**src/rtl/smart_alu_pkg.sv**
```systemverilog
// Shared types and default widths for the smart-bits ALU scheduler.
package smart_alu_pkg;

    localparam int N_REQ_DEF = 4;
    localparam int OP_W_DEF  = 10;
    localparam int ALU_W_DEF = 16;

    typedef enum logic [1:0] {
        OP_ADD = 2'b00,
        OP_SHL = 2'b01,
        OP_LE  = 2'b10,
        OP_AND = 2'b11
    } op_e;

    typedef enum logic [1:0] {
        ST_IDLE = 2'b00,
        ST_EXEC = 2'b01,
        ST_RESP = 2'b10
    } state_e;

endpackage

```
**src/rtl/smart_alu_core.sv**
```systemverilog
// Combinational smart-bits ALU: add, shift-left, unsigned compare, reduce-and.
module smart_alu_core
    import smart_alu_pkg::*;
#(
    parameter int OP_W  = OP_W_DEF,
    parameter int ALU_W = ALU_W_DEF
) (
    input  op_e              op,
    input  logic [ALU_W-1:0] a_ext,
    input  logic [ALU_W-1:0] b,
    input  logic [OP_W-1:0]  a_raw,
    output logic [ALU_W-1:0] result
);

    // A shift amount of ALU_W or more pushes every bit out.
    localparam logic [ALU_W-1:0] SHIFT_LIMIT = ALU_W'(ALU_W);

    // Result select; compare and reduce only drive bit 0.
    always_comb begin
        result = '0;
        case (op)
            OP_ADD: result = a_ext + b;
            OP_SHL: result = (b >= SHIFT_LIMIT) ? '0 : (a_ext << b);
            OP_LE:  result = {{(ALU_W-1){1'b0}}, (a_ext <= b)};
            OP_AND: result = {{(ALU_W-1){1'b0}}, (&a_raw)};
            default: result = '0;
        endcase
    end

endmodule

```
**src/rtl/smart_alu_sched.sv**
```systemverilog
// Round-robin scheduler sharing one smart-bits ALU among N_REQ requesters.
//
// state   | meaning
// --------+-----------------------------------------------------------
// ST_IDLE | waiting for any req_valid; grants and latches operands
// ST_EXEC | ALU evaluates latched operands, result registered
// ST_RESP | result held on resp_* until resp_ready handshake
module smart_alu_sched
    import smart_alu_pkg::*;
#(
    parameter int N_REQ = N_REQ_DEF,
    parameter int OP_W  = OP_W_DEF,
    parameter int ALU_W = ALU_W_DEF
) (
    input  logic                       CLK,
    input  logic                       RESETN,
    input  logic [N_REQ-1:0]           req_valid,
    output logic [N_REQ-1:0]           req_ready,
    input  logic [2*N_REQ-1:0]         req_op,
    input  logic [N_REQ*OP_W-1:0]      req_a,
    input  logic [N_REQ*ALU_W-1:0]     req_b,
    output logic                       resp_valid,
    input  logic                       resp_ready,
    output logic [$clog2(N_REQ)-1:0]   resp_id,
    output logic [ALU_W-1:0]           resp_data
);

    localparam int ID_W = $clog2(N_REQ);

    state_e           state, next_state;
    logic [ID_W-1:0]  ptr;
    logic [ID_W-1:0]  id_q;
    op_e              op_q;
    logic [OP_W-1:0]  a_q;
    logic [ALU_W-1:0] b_q;
    logic [ALU_W-1:0] resp_data_q;
    logic [ALU_W-1:0] a_ext;
    logic [ALU_W-1:0] alu_result;
    logic [ID_W-1:0]  grant_id;
    logic             grant;

    // Rotate so ptr sits at bit 0, find the lowest set bit, rotate back.
    function automatic logic [ID_W-1:0] rr_pick(input logic [N_REQ-1:0] valid,
                                                input logic [ID_W-1:0]  base);
        logic [2*N_REQ-1:0] dbl;
        logic [N_REQ-1:0]   rot;
        logic [ID_W-1:0]    off;
        dbl = {valid, valid};
        rot = dbl[base +: N_REQ];
        off = '0;
        for (int i = N_REQ - 1; i >= 0; i--) begin
            if (rot[i]) off = ID_W'(i);
        end
        return base + off;
    endfunction

    // Next-state, grant and handshake outputs.
    always_comb begin
        next_state = state;
        req_ready  = '0;
        grant      = 1'b0;
        grant_id   = rr_pick(req_valid, ptr);
        case (state)
            ST_IDLE: begin
                if (|req_valid) begin
                    grant               = 1'b1;
                    req_ready[grant_id] = 1'b1;
                    next_state          = ST_EXEC;
                end
            end
            ST_EXEC: next_state = ST_RESP;
            ST_RESP: if (resp_ready) next_state = ST_IDLE;
            default: next_state = ST_IDLE;
        endcase
        // Nothing is granted while reset is held, whatever the inputs say.
        if (!RESETN) begin
            req_ready = '0;
            grant     = 1'b0;
        end
    end

    // FSM state register.
    always_ff @(posedge CLK) begin
        if (!RESETN) state <= ST_IDLE;
        else         state <= next_state;
    end

    // Operand capture on grant, result capture in EXEC, pointer advance on handshake.
    always_ff @(posedge CLK) begin
        if (!RESETN) begin
            ptr         <= '0;
            id_q        <= '0;
            op_q        <= OP_ADD;
            a_q         <= '0;
            b_q         <= '0;
            resp_data_q <= '0;
        end else begin
            if (grant) begin
                id_q <= grant_id;
                op_q <= op_e'(req_op[2*grant_id +: 2]);
                a_q  <= req_a[grant_id*OP_W +: OP_W];
                b_q  <= req_b[grant_id*ALU_W +: ALU_W];
            end
            if (state == ST_EXEC) resp_data_q <= alu_result;
            if (state == ST_RESP && resp_ready) ptr <= id_q + ID_W'(1);
        end
    end

    assign a_ext = {{(ALU_W-OP_W){1'b0}}, a_q};

    smart_alu_core #(
        .OP_W  (OP_W),
        .ALU_W (ALU_W)
    ) u_core (
        .op     (op_q),
        .a_ext  (a_ext),
        .b      (b_q),
        .a_raw  (a_q),
        .result (alu_result)
    );

    assign resp_valid = (state == ST_RESP) && RESETN;
    assign resp_id    = id_q;
    assign resp_data  = resp_data_q;

endmodule

```
**config.mk**
```make
export PLATFORM = ihp-sg13g2
export DESIGN_NAME = smart_alu_sched
export DESIGN_NICKNAME = d
export VERILOG_FILES = /design/src/rtl/smart_alu_pkg.sv /design/src/rtl/smart_alu_core.sv /design/src/rtl/smart_alu_sched.sv
export SDC_FILE = /design/constraint.sdc
export NUM_CORES = 1
export LEC_CHECK = 0
export ABC_CLOCK_PERIOD_IN_PS = 1700
export BUFFER_PORTS_ARGS = -buffer_cell sg13g2_buf_4
export CORE_ASPECT_RATIO = 1.25
export CORE_MARGIN = 20
export CORE_UTILIZATION = 40
export CTS_BUF_LIST = sg13g2_buf_8
export CTS_CLUSTER_DIAMETER = 60
export DETAILED_ROUTE_END_ITERATION = 10
export SYNTH_ARGS = -nofsm -noshare
export SYNTH_HDL_FRONTEND = slang
export SYNTH_SLANG_ARGS = --single-unit
export TNS_END_PERCENT = 5
```
**constraint.sdc**
```tcl
create_clock -name CLK -period 1.7 [get_ports CLK]
set_input_delay 0.34 -clock CLK [delete_from_list [all_inputs] [get_ports CLK]]
set_output_delay 0.34 -clock CLK [all_outputs]
set_load 0.005 [all_outputs]
```
==> impl_summary.md, run 1 <==
Timing
Across the routed clock network, the largest skew measured is 0.00609 ns. The final setup slack of the worst path is 0.0317 ns. The maximum achievable frequency is 599 MHz.

Setup repair after global routing could not meet its margin everywhere. In this run the tightest slew margin relative to its limit is 87.1%. Across all hold checks on the routed design, the worst slack comes to 0.308 ns. The number of failing hold endpoints at the final stage is 0.

The transition time at the pin with the least slew margin is 0.324 ns. The final count of pins violating max slew came to 0. The final critical delay including setup and external delays is 1.67 ns.

Of the available clock period, the critical path in the final layout requires 98.1%. The max-fanout violation count came to 0. The post-route setup TNS is 0 ns. The setup-violating endpoint count in the final report is 0.

Floorplanning
The initial cell density of the core is 41.7%. The die footprint is 32700 um^2. In this run the core area contains 40 standard-cell rows. During I/O placement, the number of pins put on the boundary was 142. The die outline height is 197 um. The region available for standard cell placement spans 18900 um^2. The tap cell instance count is 0. The die is 166 um wide.

Global route
The number of antenna violations at the first check in global routing is 0. Global routing used 9.10% of the available tracks. The first global-routing pass estimated 33.9 mm of wire. The via count of the first global-routing pass is 4886. The aggregate global routing overflow is 0. Entering global routing, the biggest net connects 9 pins.

Hold path
The worst hold path belongs to the class reg2reg. The end point of the worst hold path is resp_data[2]. The worst hold path passes through 2 cells. In this run the most critical hold path is launched from resp_data[2].

Pwr
The power per cell area is 324 nW/um^2. For this design the static power due to leakage is 0.571 uW. The cell-internal power is 2650 uW. The total net switching power is 893 uW.

The combinational cell fraction of total power is 29.2%. In this run switching power makes up 25.2% of total power. The share of total power dissipated in the clock network is 20.0%. Registers are responsible for 50.8% of the overall power. The maximum ir drop on the vdd rail is 7.54 mV.

Yosys
The synthesized netlist devotes 3.86% of its cell area to XOR and XNOR gates. The mux contribution to synthesized area is 9.73%. The post-synthesis compound-gate area fraction is 24.8%. The netlist uses 34 different library cells. Synthesis produced a netlist whose cell count is 609.

After synthesis, flip-flops and latches occupy 31.0% of the total area. The count of synthesis-stage warnings from yosys is 1. In this run the cell area of the synthesized design comes to 7910 um^2. After synthesis, the largest family of logic cells by area is compound AO/OA/AOI/OAI gates. The synthesized netlist devotes 21.1% of its cell area to simple gates.

The post-synthesis area per instance is 13.0 um^2. Counting flops and latches in the post-synthesis netlist gives 50.

Clock network
The cell sitting at the root of the clock tree is a buf_8. The insertion delay to the later sink of the worst-skew pair is 0.18 ns. CTS built an H-tree with a depth of 3. TritonCTS built the clock tree.

The number of clock buffers inserted by TritonCTS is 9. The clock-pin slew on the worst setup and hold paths is 0.03 ns. Counting along the longest clock path gives a buffer depth of 2. The clock sink total is 50.

Critical path
The slowest library cell on the worst path is dfrbpq_1. At the worst endpoint, the required time is 1.77 ns. On the worst path, the slowest cell contributes a delay of 0.22 ns. The number of cells traversed by the worst register-to-register path is 11.

The critical path capture point type is a flop. The startpoint identified for the worst register-to-register timing path is a_q[1]. Traced cell by cell, the critical path runs through buf_1, nor2b_1, o21ai_1, a221oi_1, o21ai_1, a221oi_1, nor3_1, o21ai_1, a21o_1, a21o_1, a21oi_1.

Along the worst path, the maximum fanout reaches 4. The critical path data arrival time is 1.73 ns. In this run the critical register-to-register path is captured at resp_data[0].

The most frequent cell on the critical path is o21ai_1. The startpoint type of the worst setup path is a flop. Setup slack on the worst reg-to-reg path comes out at 0.03 ns. The category of the most critical setup path is reg2reg.

Run
Across the run, the number of max-cap violations was 0.

Drt
The total detailed-routing wirelength is 22.1 mm. The average via count per standard cell is 5.94. In this run the remaining antenna-violating nets after routing total 0.

Before antenna repair, the detailed router went through 5 iterations. The vias after detailed routing is 5057. After detailed routing, the number of remaining DRC violations is 0. The routed length per placed instance is 26.0 um.

The number of design-rule violations left by the first detailed-router iteration is 292.

Run status
The flow ran to the end, and the final reports show no timing, DRC or antenna violations.

Final layout
Fill cells in the final layout number 1079. The area growth from synthesis to layout is 38.4%. After the last flow step, the layout net total stands at 967. The most common library cell in the layout ignoring fill and taps is buf_4.

In the layout the commonest cells are buf_4 (144), buf_1 (84), o21ai_1 (82), nor2_1 (71), a21oi_1 (62). Cells with a size suffix above 1 make up 21.1% of the layout. The number of antenna diodes is 0.

Placed design
The total of buffers placed on input and output ports is 141. Before CTS, the worst setup slack after placement is -0.149 ns. The HPWL reported at the end of detailed placement is 19.1 mm. The routability congestion estimate from global placement is 0.599.
## logic make-up (layout without fill, tap and decap cells)
kind of cell / count (synthesis) / after routing
simple gates: 202 / 202
compound gates: 194 / 194
buf+inv: 103 / 297
flops: 50 / 50
mux: 38 / 38
xor+xnor: 21 / 21
other cells: 1 / 50
## what timing repair did
item,CTS,global route
pin swaps,5,3
resized for setup,4,9
setup buffers,0,6
hold buffers,0,0
setup endpoints to repair,9,21
## cell usage after synthesis (all sizes together)
cell type,number,area share [%]
buf,63,6.7
dfrbpq,50,31
tiehi,1,0.092
inv,40,2.8
xnor2,16,2.9
and4,2,0.37
nand4,4,0.55
nor2,73,6.7
and2,9,1.0
nor3,13,1.6
or4,1,0.18
nand3b,2,0.32
a22oi,18,2.5
nand2,53,4.9
nor4,10,1.4
nand2b,10,1.1
xor2,5,0.92
nand3,12,1.4
nor2b,11,1.3
o21ai,82,9.4
a21o,4,0.64
a21oi,63,7.3
a221oi,27,5.0
mux2,34,7.8
or2,2,0.23
mux4,4,1.9
## final cells by class
cell class                      count  area, um^2  area share, %
Clock buffer                        9         212           1.94
Multi-Input combinational cell    455        4730           43.3
Sequential cell                    50        2450           22.4
Clock inverter                      6        32.7          0.298
Tie cell                           50         363           3.32
Inverter                           40         220           2.01
Timing Repair Buffer              242        2930           26.8
## through the flow
stage | utilization (%) | total power [uW] | cells | instance area, um^2
after CTS | 57.3 | 3550 | 846 | 10900
final | 57.8 | 3550 | 852 | 10900
after floorplan | - | 2400 | 658 | 8260
after detailed placement | 56.0 | 2830 | 831 | 10600
after global routing | 57.8 | 3710 | 852 | 10900
after global placement | 55.9 | 2820 | 829 | 10600
## critical path: cells and delay by family (launching register included)
kind	cells	cell delay, ns
DFF	1	0.22
AOI/OAI and AO/OA	8	0.99
and+or+nand+nor	2	0.20
buffers and inverters	1	0.15
## worst max-delay path by stage
| stage | from | endpoint | slack (ns) | depth (start not counted) |
|---|---|---|---|---|
| after global placement | b_q[1] | resp_data[0] | 0.03 | 12 |
| final | a_q[1] | resp_data[0] | 0.03 | 11 |
| after global routing | req_valid[2] | req_ready[0] | -0.05 | 11 |
| after floorplan | req_valid[0] | req_ready[3] | 0.11 | 9 |
| after detailed placement | req_valid[2] | b_q[15] | -0.15 | 12 |
| after CTS | a_q[1] | resp_data[13] | -0.005 | 11 |
## power groups by stage
| stage | sequential (uW) | combinational, uW | clock, uW |
|---|---|---|---|
| 3_5_place_dp | 1820 | 1020 | 0 |
| 3_3_place_gp | 1810 | 1000 | 0 |
| 6_report | 1800 | 1030 | 709 |
| 5_1_grt | 1810 | 1130 | 764 |
| 4_1_cts | 1800 | 1020 | 724 |
| 2_1_floorplan | 1780 | 615 | 0 |
## per-layer routing
| layer | global-route usage (%) | up-vias | wire length (um) |
|---|---|---|---|
| Metal2 | 24.6 | 2284 | 12100 |
| Metal1 | - | 2606 | - |
| Metal5 | 0 | - | 28 |
| Metal3 | 13.1 | 165 | 9080 |
| Metal4 | 0.125 | 2 | 899 |
## state kept, by name, indices dropped and copies added, names as in the netlist
name,cells
b_q,16
resp_data,16
op_q,2
ptr,2
a_q,10
resp_id,2
state,2
Note: power is estimated with default switching activity, not from simulation.
==> inputs of run 2 (changes only) <==
--- a/config.mk
+++ b/config.mk
@@ -13,6 +13,7 @@
 export CTS_BUF_LIST = sg13g2_buf_8
 export CTS_CLUSTER_DIAMETER = 60
 export DETAILED_ROUTE_END_ITERATION = 10
+export REMOVE_ABC_BUFFERS = 1
 export SYNTH_ARGS = -nofsm -noshare
 export SYNTH_HDL_FRONTEND = slang
 export SYNTH_SLANG_ARGS = --single-unit
==> constraint.sdc (replaced) <==
create_clock -name CLK -period 1.7 [get_ports CLK]
set_input_delay 0.34 -clock CLK [delete_from_list [all_inputs] [get_ports CLK]]
set_output_delay 0.34 -clock CLK [all_outputs]
set_load 0.1 [all_outputs]
==> impl_summary.md, run 2 (same netlist as run 1, synthesis figures left out) <==
Clock network
The maximum clock path buffer count came to 2 (unchanged). The buffer cell driving the clock tree root is buf_8 (unchanged). The clock sink total was 50 (unchanged).

The clock-pin slew on the worst setup and hold paths is 0.03 ns (about the same). The insertion delay to the later sink of the worst-skew pair is 0.18 ns (about the same). The CTS tree is done (unchanged). The number of hold buffers added after CTS is 0 (unchanged). The number of clock buffers inserted by TritonCTS is 9 (unchanged). The number of H-tree levels came to 3 (unchanged).

Timing
The setup-violating endpoint count in the final report was 0 (unchanged). Unrepaired setup endpoints after global routing: true (unchanged). The final count of pins violating max slew is 0 (unchanged). The final critical delay including setup and external delays is 1.64 ns (was 1.67 ns).

The final period utilization came to 96.2% (was 98.1%). The transition time at the pin with the least slew margin is 0.276 ns (was 0.324 ns). The number of failing hold endpoints at the final stage came to 0 (unchanged). The max-fanout violation count is 0 (unchanged). The final setup slack of the worst path is 0.0641 ns (was 0.0317 ns).

The worst relative slew slack is 89.0% (was 87.1%). The maximum achievable frequency was 611 MHz (was 599 MHz). The clock tree skew after final layout came to 0.00353 ns (was 0.00609 ns).

Critical path
The slowest library cell on the worst path is dfrbpq_1 (unchanged). The critical path capture point type is a flop (unchanged). The category of the most critical setup path is reg2reg (unchanged). The startpoint type of the worst setup path is a flop (unchanged). The highest fanout seen on the critical path is 5 (was 4). The highest cell delay on the worst timing path is 0.21 ns (was 0.22 ns). Ordered list of cells on the worst path: a22oi_1, o21ai_1, a221oi_1, buf_2, nor4_1, nor3_1, nand3_1, buf_4, nand3_1, xnor2_1, a22oi_1, a21oi_2 (was buf_1, nor2b_1, o21ai_1, a221oi_1, o21ai_1, a221oi_1, nor3_1, o21ai_1, a21o_1, a21o_1, a21oi_1). The required time of the critical path was 1.75 ns (was 1.77 ns).

The critical path data arrival time came to 1.69 ns (was 1.73 ns).

Drt
The routed length per placed instance is 24.5 um (was 26.0 um). The first-pass detailed-route iteration total came to 4 (was 5). The post-detailed-route count of antenna-violating nets is 0 (unchanged). The highest metal layer used by the detailed router is Metal4 (was Metal5). The number of design-rule violations left by the first detailed-router iteration is 300 (was 292). The residual DRC count is 0 (unchanged). The detailed-routing wirelength on Metal2 came to 11.3 mm (was 12.1 mm). The Metal4 routed wirelength is 896 um (was 899 um). The vias after detailed routing came to 4861 (was 5057).

The average via count per standard cell is 5.75 (was 5.94). The total length of routed Metal3 wires was 8.56 mm (was 9.08 mm). The total detailed-routing wirelength is 20.7 mm (was 22.1 mm).

Global route
The aggregate global routing overflow is 0 (unchanged). The largest net degree at the start of global routing is 9 (unchanged). The number of antenna violations at the first check in global routing is 0 (unchanged). The via count of the first global-routing pass was 4894 (was 4886). The global-route usage over all layers is 8.50% (was 9.10%). The first-pass GRT wire length came to 32.0 mm (was 33.9 mm).

Final layout
The area growth from synthesis to layout is 36.8% (was 38.4%). The most common library cell in the layout ignoring fill and taps is buf_4 (unchanged). Commonest non-fill, non-tap cells in the layout: buf_4 (146), o21ai_1 (82), buf_1 (74), nor2_1 (70), a21oi_1 (62) (was buf_4 (144), buf_1 (84), o21ai_1 (82), nor2_1 (71), a21oi_1 (62)). The final instance count without filler cells is 845 (was 852). The area taken by multi-input logic gates is 4710 um^2 (was 4730 um^2).

The area of all sequential standard cells came to 2450 um^2 (about the same). The count of filler cells inserted in the layout came to 1099 (was 1079). The net total in the final layout is 960 (was 967). The number of antenna diodes is 0 (unchanged). The fraction of layout cells with a size suffix above 1 is 21.4% (was 21.1%).

Placed design
The placed cell count is 821 (was 831). The worst slack at placement is -0.0625 ns (was -0.149 ns). The total of buffers placed on input and output ports was 141 (unchanged).

The routability congestion estimate from global placement is 0.586 (was 0.599). The HPWL reported at the end of detailed placement came to 17.6 mm (was 19.1 mm).

Floorplanning
The tap cell instance count is 0 (unchanged). The die footprint came to 32700 um^2 (unchanged). The die span in x is 166 um (unchanged).

The boundary pin count is 142 (unchanged). The die outline height is 197 um (unchanged). The initial cell density of the core is 41.7% (unchanged). The site row count is 40 (unchanged).

The total core area is 18900 um^2 (unchanged).

Run
The number of maximum-capacitance violations is 0 (unchanged).

Hold path
The worst min-delay path category is reg2reg (unchanged).

Pwr
The maximum ir drop on the vdd rail was 4.74 mV (was 7.54 mV). The power per cell area is 342 nW/um^2 (was 324 nW/um^2). The leakage power summed over all cells came to 0.570 uW (was 0.571 uW).

Run status
Result of the run: finished clean (unchanged).
## run 2: worst paths after layout
path	start	endpoint	slack [ns]	cells after the start
max	b_q[1]	resp_data[11]	0.06	12
min	resp_data[2]	resp_data[2]	0.30	2
max reg2reg	b_q[1]	resp_data[11]	0.06	12
min reg2reg	resp_data[2]	resp_data[2]	0.30	2
## run 2: critical path: cells and delay by family, from the launching register on
family                 cells  cell delay, ns
flip-flops                 1            0.21
AND/OR/NAND/NOR            4            0.43
AO/OA/AOI/OAI              5            0.52
buffers and inverters      2            0.23
XOR/XNOR                   1            0.12
## run 2: final cells by class
type / count / area share, %
Inverter: 40 / 2.03
Clock inverter: 6 / 0.302
Timing Repair Buffer: 235 / 26.1
Clock buffer: 9 / 1.96
Multi-Input combinational cell: 455 / 43.6
Tie cell: 50 / 3.36
Sequential cell: 50 / 22.7
## run 2: report_power, final
| part | total [uW] | internal (uW) | switching, uW |
|---|---|---|---|
| combinational | 1190 | 516 | 676 |
| clock | 705 | 400 | 304 |
| sequential | 1800 | 1740 | 61.1 |
## run 2: routing by layer
layer / up-vias / track usage [%]
Metal1: 2590 / -
Metal2: 2126 / 22.8
Metal3: 145 / 12.3
Metal4: 0 / 0.194
Metal5: - / 0
## run 2: stage by stage
stage                     total power [uW]  cell area (um^2)  util, %  setup TNS, ns  hold slack [ns]
after global routing                  3870             10800     57.1         -0.276            0.326
after floorplan                       2520              7730        -         -41.07            0.316
after detailed placement              2970             10400     55.2         -0.351            0.303
after CTS                             3690             10700     56.5              0            0.312
final                                 3700             10800     57.1              0            0.304
after global placement                2960             10400     55.2        -0.0246            0.295
## run 2: repair_timing
action                                  CTS  global route
gates resized for setup                   0            12
pin swaps                                 2             8
endpoints found under the setup margin    6            11
setup buffers                             1             9
==> inputs of run 3 (changes only) <==
--- a/config.mk
+++ b/config.mk
@@ -5,6 +5,7 @@
 export SDC_FILE = /design/constraint.sdc
 export NUM_CORES = 1
 export LEC_CHECK = 0
+export ABC_AREA = 1
 export ABC_CLOCK_PERIOD_IN_PS = 1700
 export BUFFER_PORTS_ARGS = -buffer_cell sg13g2_buf_4
 export CORE_ASPECT_RATIO = 1.25
==> impl_summary.md, run 3 <==
Yosys
Synth top cells by count: a21oi_1 (101), nand2_1 (91), inv_1 (83) (was o21ai_1 (82), nor2_1 (72), a21oi_1 (62)). The primary flip-flop cell chosen by synthesis mapping is dfrbpq_1 (unchanged). The post-synthesis instance area came to 7440 um^2 (was 7910 um^2). The count of synthesis-stage warnings from yosys is 1 (unchanged). Top post-synthesis cells by area: dfrbpq_1 (33%), a21oi_1 (12%), o21ai_1 (9.9%) (was dfrbpq_1 (31%), o21ai_1 (9.4%), mux2_1 (7.8%)). The number of distinct library cells after synthesis is 32 (was 34).

The gate count of the mapped netlist is 622 (was 609). The share of the yosys chip area belonging to registers is 32.9% (was 31.0%). The post-synthesis sequential element count is 50 (unchanged). The post-synthesis area per instance is 12.0 um^2 (was 13.0 um^2). The cell type with the largest total area after synthesis is dfrbpq_1 (unchanged).

The leading cell type by number of instances after synthesis is a21oi_1 (was o21ai_1). The proportion of netlist area held by the largest area contributor is 32.9% (was 31.0%).

Floorplanning
The boundary pin count is 142 (unchanged). The initial cell density of the core is 41.5% (was 41.7%). The site row count is 39 (was 40). The die footprint is 31200 um^2 (was 32700 um^2). The die span in x is 162 um (was 166 um).

The tap cell instance count is 0 (unchanged). The total core area is 17900 um^2 (was 18900 um^2). The die outline height came to 192 um (was 197 um).

Timing
The post-route setup TNS is -1.40 ns (was 0 ns). The setup-violating endpoint count in the final report is 30 (was 0). The final count of pins violating max slew is 0 (unchanged). The transition time at the pin with the least slew margin is 0.280 ns (was 0.276 ns). The worst relative slew slack is 88.8% (was 89.0%).

The final period utilization was 109% (was 96.2%). The max-fanout violation count is 0 (unchanged). The maximum achievable frequency was 542 MHz (was 611 MHz). The number of failing hold endpoints at the final stage is 0 (unchanged). The clock tree skew after final layout is 0.00585 ns (was 0.00353 ns). The worst hold slack is 0.335 ns (was 0.304 ns). The final setup slack of the worst path is -0.145 ns (was 0.0641 ns). The final critical delay including setup and external delays is 1.84 ns (was 1.64 ns). Unrepaired setup endpoints after global routing: true (unchanged).

Pwr
The switching power as a share of total power is 30.8% (was 28.2%). The share of power burned in the clock network came to 17.9% (was 19.1%). The cell-internal power is 2750 uW (was 2660 uW).

The sequential share of power is 46.8% (was 48.7%). The total net switching power is 1220 uW (was 1040 uW). The power per cell area is 365 nW/um^2 (was 342 nW/um^2). The maximum ir drop on the vdd rail was 6.40 mV (was 4.74 mV).

The leakage power summed over all cells is 0.511 uW (was 0.570 uW). The combinational cell fraction of total power is 35.3% (was 32.3%).

Critical path
The critical path capture point type is a flop (unchanged). The count of buffer and inverter cells on the critical path is 0 (was 2). The startpoint type of the worst setup path is a flop (unchanged). The slowest library cell on the worst path is dfrbpq_2 (was dfrbpq_1).

The required time of the critical path came to 1.76 ns (was 1.75 ns). Ordered list of cells on the worst path: nand2_2, o21ai_1, nand2_2, nand2_2, nand2_2, nand2_2, nand2_2, nand2_2, nand2_2, nand2_2, nand2_2, nand2_2, nand2_2, nand2_2, nand2_2, nand2_2, nand3_1, nor3_2, nand3_1, nand2_1, nand3_1, a21oi_2 (was a22oi_1, o21ai_1, a221oi_1, buf_2, nor4_1, nor3_1, nand3_1, buf_4, nand3_1, xnor2_1, a22oi_1, a21oi_2). The highest fanout seen on the critical path is 4 (was 5). The critical path data arrival time is 1.90 ns (was 1.69 ns).

The highest cell delay on the worst timing path is 0.19 ns (was 0.21 ns). Among the stages of the critical path, the cell type that occurs most often is nand2_2. The category of the most critical setup path is reg2reg (unchanged).

The top cell family by delay on the critical path is simple AND/OR/NAND/NOR gates (was compound AO/OA/AOI/OAI gates).

Clock network
The buffer cell driving the clock tree root is buf_8 (unchanged). The number of H-tree levels is 3 (unchanged). The number of clock buffers inserted by TritonCTS is 9 (unchanged).

The clock sink total is 50 (unchanged). The insertion delay to the later sink of the worst-skew pair was 0.18 ns (about the same). The CTS tree is done (unchanged). The clock-pin slew on the worst setup and hold paths is 0.03 ns (about the same). The maximum clock path buffer count is 2 (unchanged). The number of hold buffers added after CTS is 0 (unchanged).

Drt
The average via count per standard cell was 5.47 (was 5.75). The first-pass detailed-route iteration total is 4 (unchanged). The total detailed-routing wirelength came to 21.1 mm (was 20.7 mm).

The routed length per placed instance is 23.6 um (was 24.5 um). The post-detailed-route count of antenna-violating nets was 0 (unchanged). The number of design-rule violations left by the first detailed-router iteration is 275 (was 300). The vias after detailed routing is 4905 (was 4861). The residual DRC count came to 0 (unchanged).

Final layout
The count of filler cells inserted in the layout is 1035 (was 1099). The most common library cell in the layout ignoring fill and taps is buf_4 (unchanged). The area growth from synthesis to layout is 46.2% (was 36.8%). The post-route cell area came to 10900 um^2 (was 10800 um^2). The area of all sequential standard cells is 2460 um^2 (was 2450 um^2).

The area taken by multi-input logic gates came to 4120 um^2 (was 4710 um^2). The fraction of layout cells with a size suffix above 1 is 25.8% (was 21.4%). The number of antenna diodes came to 0 (unchanged). The net total in the final layout is 1011 (was 960). Commonest non-fill, non-tap cells in the layout: buf_4 (140), a21oi_1 (98), nand2_1 (86), inv_1 (85), o21ai_1 (81) (was buf_4 (146), o21ai_1 (82), buf_1 (74), nor2_1 (70), a21oi_1 (62)).

Placed design
The routability congestion estimate from global placement is 0.568 (was 0.586). The worst slack at placement came to -0.395 ns (was -0.0625 ns). The placement-stage cell area came to 10300 um^2 (was 10400 um^2).

The total of buffers placed on input and output ports is 141 (unchanged). The HPWL reported at the end of detailed placement is 17.8 mm (was 17.6 mm).

Run
The number of maximum-capacitance violations is 0 (unchanged).

Global route
The via count of the first global-routing pass is 5093 (was 4894). The number of antenna violations at the first check in global routing is 0 (unchanged). The first-pass GRT wire length is 32.6 mm (was 32.0 mm). The global-route usage over all layers was 9.16% (was 8.50%). The largest net degree at the start of global routing is 9 (unchanged).

The aggregate global routing overflow is 0 (unchanged).

Hold path
The worst min-delay path category is reg2reg (unchanged).

Run status
The final reports fail on negative setup slack. Result of the run: finished, violations left (was finished clean).
## run 3: area by class of cell
cell class / instances / area share [%]
Tie cell: 50 / 3.34
Clock buffer: 9 / 1.95
Inverter: 88 / 4.55
Timing Repair Buffer: 249 / 29.4
Multi-Input combinational cell: 444 / 37.9
Clock inverter: 6 / 0.300
Sequential cell: 50 / 22.6
## run 3: power by group through the flow
stage	sequential [uW]	clock, uW	combinational (uW)
floorplan	2030	0	590
global placement	1870	0	1310
detailed placement	1870	0	1330
CTS	1860	730	1370
global route	1870	769	1530
finish	1860	709	1400
## run 3: what timing repair did
action,in CTS,in global routing
hold endpoints to repair,0,0
resized for setup,31,17
endpoints found under the setup margin,36,40
cloned,0,0
pin swaps,9,11
setup buffers,2,6
## run 3: path summary, 6_finish.rpt
| kind | start | to | slack (ns) | cells after the start |
|---|---|---|---|---|
| worst max-delay path | b_q[0] | resp_data[15] | -0.14 | 22 |
| worst min-delay path | resp_data[13] | resp_data[13] | 0.33 | 2 |
| worst max register to register | b_q[0] | resp_data[15] | -0.14 | 22 |
| worst min register to register | resp_data[13] | resp_data[13] | 0.33 | 2 |
## run 3: metrics by stage
stage	util (%)	std cells	power (uW)
2_1_floorplan	-	632	2620
3_3_place_gp	57.6	873	3180
3_5_place_dp	57.6	874	3210
4_1_cts	60.0	890	3960
5_1_grt	60.7	896	4170
6_report	60.7	896	3970
## run 3: cell families (layout without fill, tap and decap cells)
family / count (synthesis) / after routing / share of synthesized area [%]
AND/OR/NAND/NOR: 222 / 222 / 24.5
AO/OA/AOI/OAI: 215 / 215 / 28.6
buffers and inverters: 127 / 352 / 12.4
flip-flops: 50 / 50 / 32.9
XOR/XNOR: 4 / 4 / 0.781
multiplexers: 3 / 3 / 0.732
other: 1 / 50 / 0.0976
## run 3: tightest hold or removal path, cell delays in order (launching register included)
cell and delay [ns]:
dfrbpq_1 0.18, o21ai_1 0.09, a21oi_1 0.03
## run 3: metal layers
metal / wire length (um) / global-route usage [%] / vias to the layer above
Metal2: 12100 / 24.8 / 2141
Metal3: 8280 / 13.2 / 121
Metal5: 0 / 0 / -
Metal1: - / - / 2643
Metal4: 782 / 0.147 / 0
